===== src/rtl/mux_b_pipe.sv =====
// Bus-B operand select (register file or constant field) feeding
// a 2-entry valid/ready skid buffer.
module mux_b_pipe #(
  parameter int DATA_W   = 8,
  parameter int NUM_REGS = 8,
  parameter int SEL_W    = 3,
  parameter int CONST_W  = 3
) (
  input  logic                         clk,
  input  logic                         rst_n,
  input  logic                         in_valid,
  output logic                         in_ready,
  input  logic [SEL_W-1:0]             reg_sel,
  input  logic [NUM_REGS*DATA_W-1:0]   reg_data,
  input  logic [CONST_W-1:0]           const_in,
  input  logic                         mb,
  input  logic                         sext,
  output logic                         out_valid,
  input  logic                         out_ready,
  output logic [DATA_W-1:0]            bus_b,
  output logic                         bus_b_src,
  output logic                         sel_err
);

  localparam int ENT_W = DATA_W + 2;
  localparam int EXT_W = DATA_W - CONST_W;
  localparam int NSLOT = 1 << SEL_W;
  localparam logic [SEL_W:0] NREG_L = (SEL_W+1)'(NUM_REGS);

  typedef enum logic [1:0] {
    EMPTY = 2'd0,
    ONE   = 2'd1,
    TWO   = 2'd2
  } state_t;

  state_t             state, state_d;
  logic [ENT_W-1:0]   head, head_d;
  logic [ENT_W-1:0]   skid, skid_d;
  logic [ENT_W-1:0]   new_ent;
  logic [DATA_W-1:0]  const_ext;
  logic [DATA_W-1:0]  op_val;
  logic               op_err;
  logic               sel_ok;
  logic               accept;
  logic               drain;
  logic [DATA_W-1:0]  regs [NSLOT];

  if (EXT_W > 0) begin : g_ext
    assign const_ext = {{EXT_W{sext & const_in[CONST_W-1]}}, const_in};
  end else begin : g_noext
    assign const_ext = const_in;
  end

  // Unpopulated index slots read as zero so reg_sel never indexes out of range
  for (genvar i = 0; i < NSLOT; i++) begin : g_regs
    if (i < NUM_REGS) begin : g_pop
      assign regs[i] = reg_data[i*DATA_W +: DATA_W];
    end else begin : g_unpop
      assign regs[i] = '0;
    end
  end

  assign sel_ok = ({1'b0, reg_sel} < NREG_L);

  always_comb begin
    op_val = '0;
    op_err = 1'b0;
    if (mb) begin
      op_val = const_ext;
    end else if (sel_ok) begin
      op_val = regs[reg_sel];
    end else begin
      op_err = 1'b1;
    end
  end

  assign new_ent   = {op_val, mb, op_err};
  assign in_ready  = rst_n & (state != TWO);
  assign out_valid = (state != EMPTY);
  assign accept    = in_valid & in_ready;
  assign drain     = out_valid & out_ready;

  always_comb begin
    state_d = state;
    head_d  = head;
    skid_d  = skid;
    case (state)
      EMPTY: begin
        if (accept) begin
          state_d = ONE;
          head_d  = new_ent;
        end
      end
      ONE: begin
        if (accept && !drain) begin
          state_d = TWO;
          skid_d  = new_ent;
        end else if (accept) begin
          head_d = new_ent;
        end else if (drain) begin
          state_d = EMPTY;
        end
      end
      TWO: begin
        if (drain) begin
          state_d = ONE;
          head_d  = skid;
        end
      end
      default: state_d = EMPTY;
    endcase
  end

  always_ff @(posedge clk) begin
    if (!rst_n) begin
      state <= EMPTY;
      head  <= '0;
      skid  <= '0;
    end else begin
      state <= state_d;
      head  <= head_d;
      skid  <= skid_d;
    end
  end

  assign {bus_b, bus_b_src, sel_err} = head;

endmodule


===== config.mk =====
export PLATFORM = asap7
export DESIGN_NAME = mux_b_pipe
export DESIGN_NICKNAME = d
export VERILOG_FILES = /design/src/rtl/mux_b_pipe.sv
export SDC_FILE = /design/constraint.sdc
export NUM_CORES = 1
export LEC_CHECK = 0
export ABC_AREA = 1
export BUFFER_PORTS_ARGS = -buffer_cell BUFx3_ASAP7_75t_R
export CORE_MARGIN = 1.5
export CORE_UTILIZATION = 35
export CORNER = TC
export DETAILED_ROUTE_END_ITERATION = 7
export PLACE_DENSITY = 0.73
export SLEW_MARGIN = 40
export SYNTH_ARGS = -nofsm -noshare
export SYNTH_HDL_FRONTEND = slang
export SYNTH_SLANG_ARGS = --single-unit

===== constraint.sdc =====
# times in ps, capacitances in fF
create_clock -name clk -period 270 [get_ports clk]
set_clock_uncertainty 20 [all_clocks]
set_input_delay 0 -clock clk [delete_from_list [all_inputs] [get_ports clk]]
set_output_delay 0 -clock clk [all_outputs]
set_load 2 [all_outputs]

; Yosys cells after proc, flatten, opt, wreduce, memory -nomap -nowiden
; Index checks and enable logic that the tools add are counted.
[word_totals]
reg_bits = 21
output_inout_bits = 12
word_cells = 39
[classes]
magnitude_cmp = 1
eq_ne = 8
n_mux = 14
n_bitwise = 5
n_reduce_logical = 8
[ops]
columns = operator, n
row1 = two-way mux 10 bit, 3
row2 = one-hot mux 10 bit (3 select lines), 1
row3 = binary-select mux 8 bit (select 3 bit), 1
row4 = two-way mux 8 bit, 3
row5 = two-way mux 2 bit, 5
row6 = "inequality test 2 bit, second input constant", 4
row7 = "inequality test 3 bit, second input constant", 2
row8 = one-hot mux 2 bit (3 select lines), 1
row9 = AND 1 bit, 4
row10 = "greater-or-equal comparator 4 bit, second input constant", 1
row11 = inverter 3 -> 4 bit, 1
row12 = AND reduction 4 bit, 1
row13 = AND reduction 3 bit, 1
row14 = nonzero test 3 bit, 1
row15 = "== test 2 x 1 -> 1 bit, second input constant", 1
row16 = "== test 2 bit, second input constant", 1
row17 = zero test 2 bit, 1
row18 = AND reduction 2 bit, 1
row19 = nonzero test 2 bit, 1
row20 = logical AND 1 bit, 1
row21 = zero test 1 bit, 1

; Longest topological paths before layout
; Gate-level depths: netlist of run 1.
[depth]
ltp_word = 8
mapped_depth = 10

; Worst setup path before layout of run 1
; OpenSTA, ideal clock, no wires.
[synth_path]
path_kind = register to register
startpoint = register state[0]
endpoint = register head[2]
setup_ps = 20.6
arrival_time_ps = 214.1
setup_slack_ps = 15.3
path_stages_with_launch = 8
path_buffers = 1
synth_period_minus_slack_ps = 254.7
path_cell_list = DFFHQNx1 > INVx1 > NOR2x1 > INVx2 > AO21x1 > BUFx3 > AO21x1 > AOI21x1
[synth_via]
elab_chain_cells = 6
elab_cells_between_ends = 17
cone_classes = 5 x eq/ne / 3 x mux / 3 x bitwise / 6 x reduce/logical
[synth_lines]
columns = element, line_no
row1 = start: declaration, 36  ; state_t state, state_d;
row2 = start signal: assignment, 120  ; state <= state_d;
row3 = inequality test 2 bit or nonzero test 2 bit (tied branches), "78, 79"
row4 = "AND 1 bit, on equally long branches", "78, 81"
row5 = AND 1 bit or zero test 1 bit (tied branches), "80, 95"
row6 = two-way mux 10 bit or logical AND 1 bit (tied branches), n/a
row7 = two-way mux 10 bit or inequality test 2 bit (tied branches), n/a
row8 = one-hot mux 10 bit (3 select lines) or AND reduction 3 bit (tied branches), n/a
row9 = end signal: assignment, 117  ; head <= '0;
row10 = end signal: assignment, 121  ; head <= head_d;
row11 = end: declaration, 37  ; logic [ENT_W-1:0] head, head_d;
; Several ways; a longest one is shown, not always the timed one. The select of a mux whose other input is x is not followed.
; A chain may end at the register's enable or synchronous reset.

; Worst setup path after layout of run 1
[layout_path]
startpoint = register state[0]
endpoint = register head[1]
; The elaborated chain is that of the path after synthesis.

==> results.txt, run 1 <==
----------------------------------------------------
[Route]
  Total wire length after detailed routing ... about 660 microns
  M4 routed WL ... 96 microns
  Avg WL per Cell ... between 1.5 and 2 microns
  Number of optimization iterations in the first detailed-route pass ... 2
  Count of nets left with antenna violations after detail routing ... 0
  DRC violation total after the first TritonRoute iteration ... 52
  DRC Markers ... 0
  WL M3 ... 279 microns
  WL M2 ... ~240 microns
  Total via count after detailed routing ... approximately 2500
  Drt via density ... 5.70

[Yosys]
  Cell variety after synth ... 24
  Yosys warning total ... 1
  Most frequent cells after synthesis ... 58 x OAI21x1_ASAP7_75t_R, 33 x NOR2x1_ASAP7_75t_R, 28 x AOI21x1_ASAP7_75t_R
  Cell area after synthesis ... between 20 and 30 sq um
  Net Count, Synth ... about 320
  Mean instance size in the synthesized netlist ... approximately 0.11 sq um
  Part of the Yosys area used for sequential elements ... between 20 and 25%
  Count of state elements after synthesis ... 20
  Library cell with the largest summed area after synthesis ... OAI21x1_ASAP7_75t_R
  Most instantiated flip-flop cell in the synthesis netlist ... DFFHQNx1_ASAP7_75t_R
  Top cells by area, synth ... OAI21x1_ASAP7_75t_R 24%, DFFHQNx1_ASAP7_75t_R 21%, AOI21x1_ASAP7_75t_R 12%, NOR2x1_ASAP7_75t_R 10%, OA21x2_ASAP7_75t_R 6.1%
  Cells after Synth ... 248
  Area share of the largest cell type after synthesis ... 24.0%
  Top-count cell post-synth ... OAI21x1_ASAP7_75t_R
  Async S/R FF share, synth ... 0%

[CTS]
  TritonCTS clock tree ... done
  Clock insertion delay at the later pin of the skew report ... between 40 and 50 ps
  Clk slew on worst S/H paths ... 36 ps
  TritonCTS buffer count ... 3
  Number of H-tree levels ... 1
  Root Buffer ... BUFx2_ASAP7_75t_R
  Clock sinks ... 20
  CTS Buffer Depth ... 2

[Placed design]
  Cell area after placement ... about 36 sq um
  Place WS ... 16.0 ps
  Routability congestion estimate from global placement ... roughly 0.56
  I/O Buffers ... 86
  Inst Count DP ... 387
  Hpwl dp ... roughly 560 microns

[Critical path]
  Cells along the critical path ... INVx1, NOR2x1, INVx2, BUFx3, NOR2x1, AO21x1, OAI21x1, AOI21x1
  FF-to-FF setup slack ... between 15 and 20 ps
  Critical path arrival ... approximately 280 ps
  Type of element launching the critical path ... flip-flop
  Most common cell on crit path ... NOR2x1_ASAP7_75t_R
  Critical setup path kind ... reg2reg
  Critical Path Sink Type ... flip-flop
  R2r endpoint ... head[1]
  Stage delay of the slowest cell on the critical path ... between 70 and 80 ps
  Maximum fanout encountered on the critical timing path ... 18
  Required time of the critical path ... 299 ps
  Worst reg2reg path startpoint ... state[0]
  Reg2reg path depth ... 8
  Master of the slowest instance on the critical path ... DFFHQNx1_ASAP7_75t_R

[Die]
  Core region area ... between 70 and 80 sq um
  Top-level I/O count ... 88
  Total die area ... 143 sq um
  Number of placement rows ... 32
  Initial cell density of the core ... 36.4%
  Die Span X ... 12.0 microns
  Height of the die ... 12.0 microns

[Cells and area]
  Fraction of the core area covered by cells at the end of the flow ... between 50 and 60%
  Fraction of final layout cells with drive strength greater than 1 ... between 40% and 50%
  Antenna cells ... 0
  Post-layout nets ... 446
  Post-layout instance count excluding filler cells ... 433
  Layout Cell Area excl Fill ... 39.4 sq um
  P&R area growth vs syn ... 39.6%

[STA]
  Final setup margin ... about 16 ps
  Crit path time final ... between 200 and 300 ps
  Final count of hold timing violations ... 0
  Worst slew slack as a fraction of its limit ... 45.9%
  Count of final setup violators ... 0
  Final-report max-slew violation count ... 0
  Transition time at the pin with the least slew margin ... 173 ps
  Final worst hold slack ... ~3.7 ps
  RSZ-0062 raised after global routing ... no
  F_max ... between 3000 and 4000 MHz
  Setup_tns ... 0 ps
  Post-route fraction of the period consumed by the critical path ... a little over nine tenths

[Pwr]
  Cell Pwr Density ... 6780 nW/um^2
  Total power ... about 0.27 mW
  Worst vdd rail ir drop ... between 1.5 and 2 mV
  Static leakage ... approximately 33 nW

[Job]
  Max cap viols ... 0

[Hold path]
  Type of the most critical hold path ... in2reg
  Launch instance of the worst min-delay path ... reg_data[25]
  Hold worst-path end ... head[3]
  Worst hold path depth ... 8

[GRT]
  Vias in the first global route ... around 2400
  Maximum number of pins on one net before global-route repair ... 30
  Global-route wire length before repair ... around 1100 microns
  GRT Resource Usage Total ... between 5 and 6%
  Overall overflow remaining after global route ... 0

[Status]
  Status ... complete, no violations

----------------------------------------------------
cell usage in the layout, fill, tap and decap left out, drive strengths merged:
cell type | Yosys | final
AO21 | 17 | 17
TIELO | 1 | 1
AND3 | 3 | 3
INV | 28 | 29
AOI21 | 28 | 28
AND2 | 9 | 9
NAND2 | 13 | 13
BUF | 17 | 137
DFFHQN | 20 | 20
OR2 | 1 | 1
OAI21 | 58 | 58
AOI211 | 1 | 1
OA21 | 17 | 17
OA211 | 2 | 2
NOR2 | 33 | 33
sequential cells by signal, summed over array words and instances, names as in the netlist:
register and count:
head 9, skid 9, state 2
where the power goes:
group,total [mW],internal [mW],leakage (nW),switching (mW)
clock,0.0415,0.0131,0.281,0.0284
sequential,0.0985,0.0946,4.46,0.00386
combinational,0.127,0.0655,28.2,0.0613
total,0.267,0.173,33.0,0.0936
worst max-delay path: cells and delay by family (launching register included):
| family | cells | cell delay, ps |
|---|---|---|
| AO/OA/AOI/OAI | 3 | 49 |
| buffers and inverters | 3 | 76 |
| flip-flops | 1 | 73 |
| AND/OR/NAND/NOR | 2 | 38 |
kinds of logic after synthesis:
family	after synthesis	synth area share (%)
AO/OA/AOI/OAI	123	48.4
AND/OR/NAND/NOR	59	18.6
buffers and inverters	45	12.2
flip-flops	20	20.7
other	1	0.155
what timing repair did:
item | CTS | global route
setup buffers | 0 | 0
gates resized for setup | 0 | 0
hold endpoints to repair | 20 | 0
hold buffers | 42 | 0
cell type report:
| cell class | instances | area (sq um) |
|---|---|---|
| clock buffer | 3 | 0.219 |
| clock inverter | 1 | 0.0729 |
| fill | 398 | 38.1 |
| inverter | 28 | 1.36 |
| multi-input combinational | 182 | 18.9 |
| sequential | 20 | 5.83 |
| tap | 64 | 1.87 |
| tie | 1 | 0.0437 |
| timing repair buffer | 134 | 11.1 |
worst max-delay path by stage:
| stage | from | slack, ps | to | cells past startpoint |
|---|---|---|---|---|
| after floorplan | state[0] | 15 | head[2] | 7 |
| after global placement | state[0] | 22 | head[1] | 8 |
| after detailed placement | state[0] | 16 | head[1] | 8 |
| after CTS | state[0] | 16 | head[1] | 8 |
| after global routing | state[0] | 7 | head[1] | 8 |
| final | state[0] | 16 | head[1] | 8 |
routing by layer:
metal | global-route usage, % | up-vias | share of wire [%]
M6 | 0 | 0 | 0
M5 | 2.70 | 0 | 7.0
M1 | - | 1067 | -
M4 | 3.43 | 38 | 15
M7 | 0 | - | 0
M3 | 10.1 | 149 | 42
M2 | 11.5 | 1215 | 36
No activity file was read; power rests on OpenSTA's default activity.
==> run 2: changes to the inputs <==
Settings changed: CORE_UTILIZATION 35 to 25, PLACE_DENSITY 0.73 to 0.6.
==> run 2 against run 1 <==
  * Flip-flop and latch count stayed put
  * Power is 1.1% higher
  * Largest cell class unchanged
  * Hold slack better by 0.97 ps
  * Core utilization is 14 points lower
  * Sequential power hardly changed
==> results.txt, run 2 (same netlist as run 1, synthesis figures left out) <==
----------------------------------------------------
[Placed design]
  Hpwl dp ... 611 microns
  Routability congestion estimate from global placement ... 0.521
  I/O Buffers ... 86

[Cells and area]
  Post-layout nets ... 449
  Antenna cells ... 0
  P&R area growth vs syn ... 42.2%
  Fraction of final layout cells with drive strength greater than 1 ... about 48%
  Top Registers ... head (9), skid (9), state (2)
  Top library cells by usage in the layout, fill and taps aside ... 91 x BUFx3_ASAP7_75t_R, 58 x OAI21x1_ASAP7_75t_R, 47 x BUFx2_ASAP7_75t_R
  Fraction of the core area covered by cells at the end of the flow ... 36.9%
  Most common library cell in the layout ignoring fill and taps ... BUFx3_ASAP7_75t_R
  Total of fill cells in the finished design ... 580

[Route]
  WL M2 ... 280 microns
  Highest routing layer actually used ... M5
  Count of nets left with antenna violations after detail routing ... 0
  Number of optimization iterations in the first detailed-route pass ... 2
  DRC violation total after the first TritonRoute iteration ... 15
  Avg WL per Cell ... between 1.5 and 2 microns
  DRC Markers ... 0
  Total via count after detailed routing ... ~2500
  M4 routed WL ... 90 microns
  WL M3 ... 302 microns
  Drt via density ... ~5.5
  Total wire length after detailed routing ... 726 microns

[Pwr]
  Static leakage ... between 30 and 40 nW
  Seq pwr share ... between 30% and 40%
  Cell Pwr Density ... between 6000 and 7000 nW/um^2
  Switching power of the nets ... about 0.095 mW
  Int Pwr ... ~0.17 mW
  Comb pwr share ... 48.0%
  Worst vdd rail ir drop ... 2.53 mV
  Clk pwr share ... 15.5%
  Switching fraction of total power ... between 30% and 40%

[Hold path]
  Worst hold path depth ... 8
  Hold worst-path end ... head[2]
  Launch instance of the worst min-delay path ... reg_data[24]
  Type of the most critical hold path ... in2reg

[Die]
  Die Span X ... between 10 and 15 microns
  Top-level I/O count ... between 80 and 90
  Initial cell density of the core ... 26.0%
  Number of placement rows ... 38
  Core region area ... ~110 sq um
  Height of the die ... between 10 and 15 microns
  Total die area ... 186 sq um

[STA]
  Setup_tns ... 0 ps
  Post-route fraction of the period consumed by the critical path ... a little over nine tenths
  Transition time at the pin with the least slew margin ... 176 ps
  Final count of hold timing violations ... 0
  Crit path time final ... around 250 ps
  Count of final setup violators ... 0
  Final-report max-slew violation count ... 0
  F_max ... between 3000 and 4000 MHz
  RSZ-0062 raised after global routing ... no
  Worst slew slack as a fraction of its limit ... between 40% and 50%

[GRT]
  GRT Resource Usage Total ... under 10%
  Maximum number of pins on one net before global-route repair ... 30
  Global-route wire length before repair ... ~1200 microns
  Overall overflow remaining after global route ... 0
  Vias in the first global route ... around 2600

[CTS]
  Root Buffer ... BUFx2_ASAP7_75t_R
  TritonCTS buffer count ... 3
  Clock insertion delay at the later pin of the skew report ... between 40 and 50 ps
  Clock sinks ... 20
  TritonCTS clock tree ... done
  Number of H-tree levels ... 1
  Clk slew on worst S/H paths ... 37 ps
  CTS Buffer Depth ... 2

[Status]
  Status ... complete, no violations

[Critical path]
  Critical path arrival ... about 270 ps
  Cells along the critical path ... AND3x1, AND3x2, INVx3, AOI21x1, OA21x2
  Required time of the critical path ... 287 ps
  Stage delay of the slowest cell on the critical path ... roughly 80 ps
  Type of element launching the critical path ... flip-flop
  Maximum fanout encountered on the critical timing path ... 17
  Worst reg2reg path startpoint ... state[1]
  R2r endpoint ... skid[8]
  Master of the slowest instance on the critical path ... DFFHQNx2_ASAP7_75t_R
  Critical setup path kind ... reg2reg
  Critical Path Sink Type ... flip-flop
  CP delay by family, top ... flip-flops
  Combined buffer and inverter count along the critical path ... 1
  Reg2reg path depth ... 5
  FF-to-FF setup slack ... between 15 and 20 ps

[Job]
  Max cap viols ... 0

----------------------------------------------------
run 2: per-stage QoR:
stage,power [mW],hold slack [ps],std cells,cell area [sq um],setup slack (ps)
after floorplan,0.182,-19.5,248,28.2,15.3
after global placement,0.218,2.45,399,36.5,13.2
after detailed placement,0.219,1.76,399,36.5,9.04
after CTS,0.271,5.11,447,40.0,6.89
after global routing,0.280,5.99,448,40.1,5.08
final,0.270,4.67,448,40.1,15.5
run 2: routing by layer:
layer	vias to the layer above	GRT usage, %
M1	1073	-
M2	1228	10.1
M3	135	8.66
M4	44	2.90
M5	0	1.87
M6	0	0
M7	-	0
run 2: worst max-delay path by stage:
stage	startpoint	endpoint	slack, ps	cells past startpoint
after detailed placement	state[1]	skid[8]	9	5
after global routing	state[0]	head[4]	5	7
final	state[1]	skid[8]	16	5
after CTS	state[0]	head[5]	7	7
after floorplan	state[0]	head[2]	15	7
after global placement	state[0]	head[4]	13	7
run 2: what timing repair did:
item                       in CTS  in global routing
setup endpoints to repair       0                  9
setup buffers                   0                  1
hold endpoints to repair       20                  0
gates resized for setup         0                  1
hold buffers                   44                  0
run 2: worst min-delay path, cell delays in order:
cell and delay (ps):
BUFx3_ASAP7_75t_R 13, INVx1_ASAP7_75t_R 8, AOI21x1_ASAP7_75t_R 9, NOR2x1_ASAP7_75t_R 12
OAI21x1_ASAP7_75t_R 9, BUFx2_ASAP7_75t_R 19, NAND2x1_ASAP7_75t_R 11, AOI21x1_ASAP7_75t_R 9
run 2: area by class of cell:
type	count	area (sq um)	area share (%)
clock inverters	1	0.0729	0.182
multi-input cells	182	18.9	47.1
inverters	28	1.36	3.38
repair buffers	137	11.5	28.6
flip-flops and latches	20	5.85	14.6
tie cells	1	0.0437	0.109
clock buffers	3	0.219	0.545
well taps	76	2.22	5.53
run 2: power groups by stage:
stage               Sequential [mW]  Combinational (mW)  Clock [mW]
floorplan                     0.102              0.0798           0
global placement              0.102               0.116           0
detailed placement            0.103               0.116           0
CTS                          0.0987               0.130      0.0420
global route                 0.0989               0.137      0.0439
finish                       0.0985               0.130      0.0418
==> run 3: changes to the inputs <==
==> constraint.sdc (replaced) <==
# times in ps, capacitances in fF
create_clock -name clk -period 270 [get_ports clk]
set_clock_uncertainty 20 [all_clocks]
set_input_delay 54 -clock clk [delete_from_list [all_inputs] [get_ports clk]]
set_output_delay 54 -clock clk [all_outputs]
set_load 2 [all_outputs]
==> run 3 against run 2 <==
  * Sequential share of layout area rose by 1.1 points
  * Register-to-register slack got worse by 3 ps
  * Clock-buffer cell count unchanged
  * Clock power increased by 2%
  * Routed wire length down 0.96%
  * Power fell by 4.1%
==> results.txt, run 3 (same netlist as run 1, synthesis figures left out) <==
----------------------------------------------------
[Status]
  Status ... complete, no violations

[CTS]
  TritonCTS buffer count ... 3
  TritonCTS clock tree ... done
  Number of H-tree levels ... 1
  Root Buffer ... BUFx2_ASAP7_75t_R
  CTS Buffer Depth ... 2
  Clk slew on worst S/H paths ... ~37 ps
  Clock sinks ... 20
  Clock insertion delay at the later pin of the skew report ... 48 ps

[GRT]
  Overall overflow remaining after global route ... 0
  Vias in the first global route ... about 2400
  GRT Resource Usage Total ... approximately 4.8%
  Maximum number of pins on one net before global-route repair ... 36
  Global-route wire length before repair ... ~1200 microns

[Cells and area]
  Top library cells by usage in the layout, fill and taps aside ... 93 x BUFx3_ASAP7_75t_R, 58 x OAI21x1_ASAP7_75t_R, 32 x NOR2x1_ASAP7_75t_R
  Most common library cell in the layout ignoring fill and taps ... BUFx3_ASAP7_75t_R
  Antenna cells ... 0
  Fraction of final layout cells with drive strength greater than 1 ... 41.9%
  Post-layout nets ... 409
  Top Registers ... head (9), skid (9), state (2)
  P&R area growth vs syn ... 32.4%

[Pwr]
  Static leakage ... around 31 nW
  Total power ... 0.259 mW
  Worst vdd rail ir drop ... 1.85 mV
  Cell Pwr Density ... 6930 nW/um^2

[Critical path]
  Master of the slowest instance on the critical path ... DFFHQNx2_ASAP7_75t_R
  Combined buffer and inverter count along the critical path ... 1
  Critical setup path kind ... reg2out
  Critical Path Sink Type ... output port
  Type of element launching the critical path ... flip-flop
  CP delay by family, top ... flip-flops
  Critical path arrival ... about 190 ps
  Cells along the critical path ... NOR2x2, NOR2x1, BUFx3
  Required time of the critical path ... approximately 200 ps
  Stage delay of the slowest cell on the critical path ... between 80 and 90 ps
  Maximum fanout encountered on the critical timing path ... 7

[Hold path]
  Type of the most critical hold path ... in2reg

[Die]
  Height of the die ... about 14 microns
  Initial cell density of the core ... around a quarter
  Top-level I/O count ... 88
  Number of placement rows ... 38
  Total die area ... between 150 and 200 sq um
  Core region area ... 109 sq um
  Die Span X ... about 14 microns

[Placed design]
  Hpwl dp ... a little over 600 microns
  Routability congestion estimate from global placement ... roughly 0.53
  I/O Buffers ... between 80 and 90

[Route]
  Count of nets left with antenna violations after detail routing ... 0
  DRC violation total after the first TritonRoute iteration ... 6
  Drt via density ... about 5.6
  Avg WL per Cell ... around 1.8 microns
  Total wire length after detailed routing ... ~720 microns
  Number of optimization iterations in the first detailed-route pass ... 2
  Total via count after detailed routing ... around 2300
  DRC Markers ... 0

[STA]
  Setup_tns ... 0 ps
  Post-route fraction of the period consumed by the critical path ... between 90 and 100%
  Worst slew slack as a fraction of its limit ... a little over two thirds
  Count of final setup violators ... 0
  F_max ... between 3000 and 4000 MHz
  Crit path time final ... roughly 260 ps
  Transition time at the pin with the least slew margin ... between 90 and 100 ps
  Final-report max-slew violation count ... 0
  Final count of hold timing violations ... 0
  RSZ-0062 raised after global routing ... yes

[Job]
  Max cap viols ... 0

----------------------------------------------------
-- run 3: cell types whose count changed in the layout (fill, tap and decap cells not counted), sizes merged --
cell	delta
BUF	-40
-- run 3: layout make-up --
class	count	area, sq um
clock buffer	3	0.219
clock inverter	1	0.0729
fill	608	71.2
inverter	28	1.36
multi-input combinational	182	19.0
sequential	20	5.85
tap	76	2.22
tie	1	0.0437
timing repair buffer	97	8.65
-- run 3: metrics by stage --
step	hold WS (ps)	instance area [sq um]	util [%]	instances	worst slack [ps]
5_1_grt	11.0	37.4	34.4	408	-0.253
4_1_cts	10.2	37.3	34.3	407	4.70
3_5_place_dp	33.7	36.7	33.8	401	5.47
6_report	11.8	37.4	34.4	408	7.61
3_3_place_gp	33.9	36.7	33.8	401	5.72
2_1_floorplan	31.2	28.2	-	248	15.3
-- run 3: final timing paths --
path,from,endpoint,slack [ps],cells past startpoint
hold reg to reg,head[1],head[1],31,1
setup reg to reg,state[1],head[5],13,6
hold / removal,out_ready,state[0],12,3
setup / recovery,state[1],in_ready,8,3
-- run 3: routing by layer --
metal	vias up	part of all wire, %	wire length, microns	GRT usage [%]
M5	0	7.8	56	1.94
M2	1151	40	287	10.8
M1	993	-	-	-
M4	38	12	84	2.97
M6	0	0	0	0
M7	-	0	0	0
M3	123	40	290	8.10
-- run 3: repair_timing --
action                                  CTS  global route
endpoints found under the hold margin     1             0
gates resized for setup                   2             0
setup buffers                             1             1
endpoints found under the setup margin    1             1
pin swaps                                 0             0
hold buffers                              1             0
-- run 3: report_power, final --
part,internal (mW),switching [mW]
Sequential,0.0946,0.00389
Combinational,0.0575,0.0599
Clock,0.0131,0.0296
Total,0.165,0.0934
-- run 3: tightest hold or removal path, stage by stage --
cell and delay (ps):
BUFx3_ASAP7_75t_R 13, OA211x2_ASAP7_75t_R 24, AOI211x1_ASAP7_75t_R 9
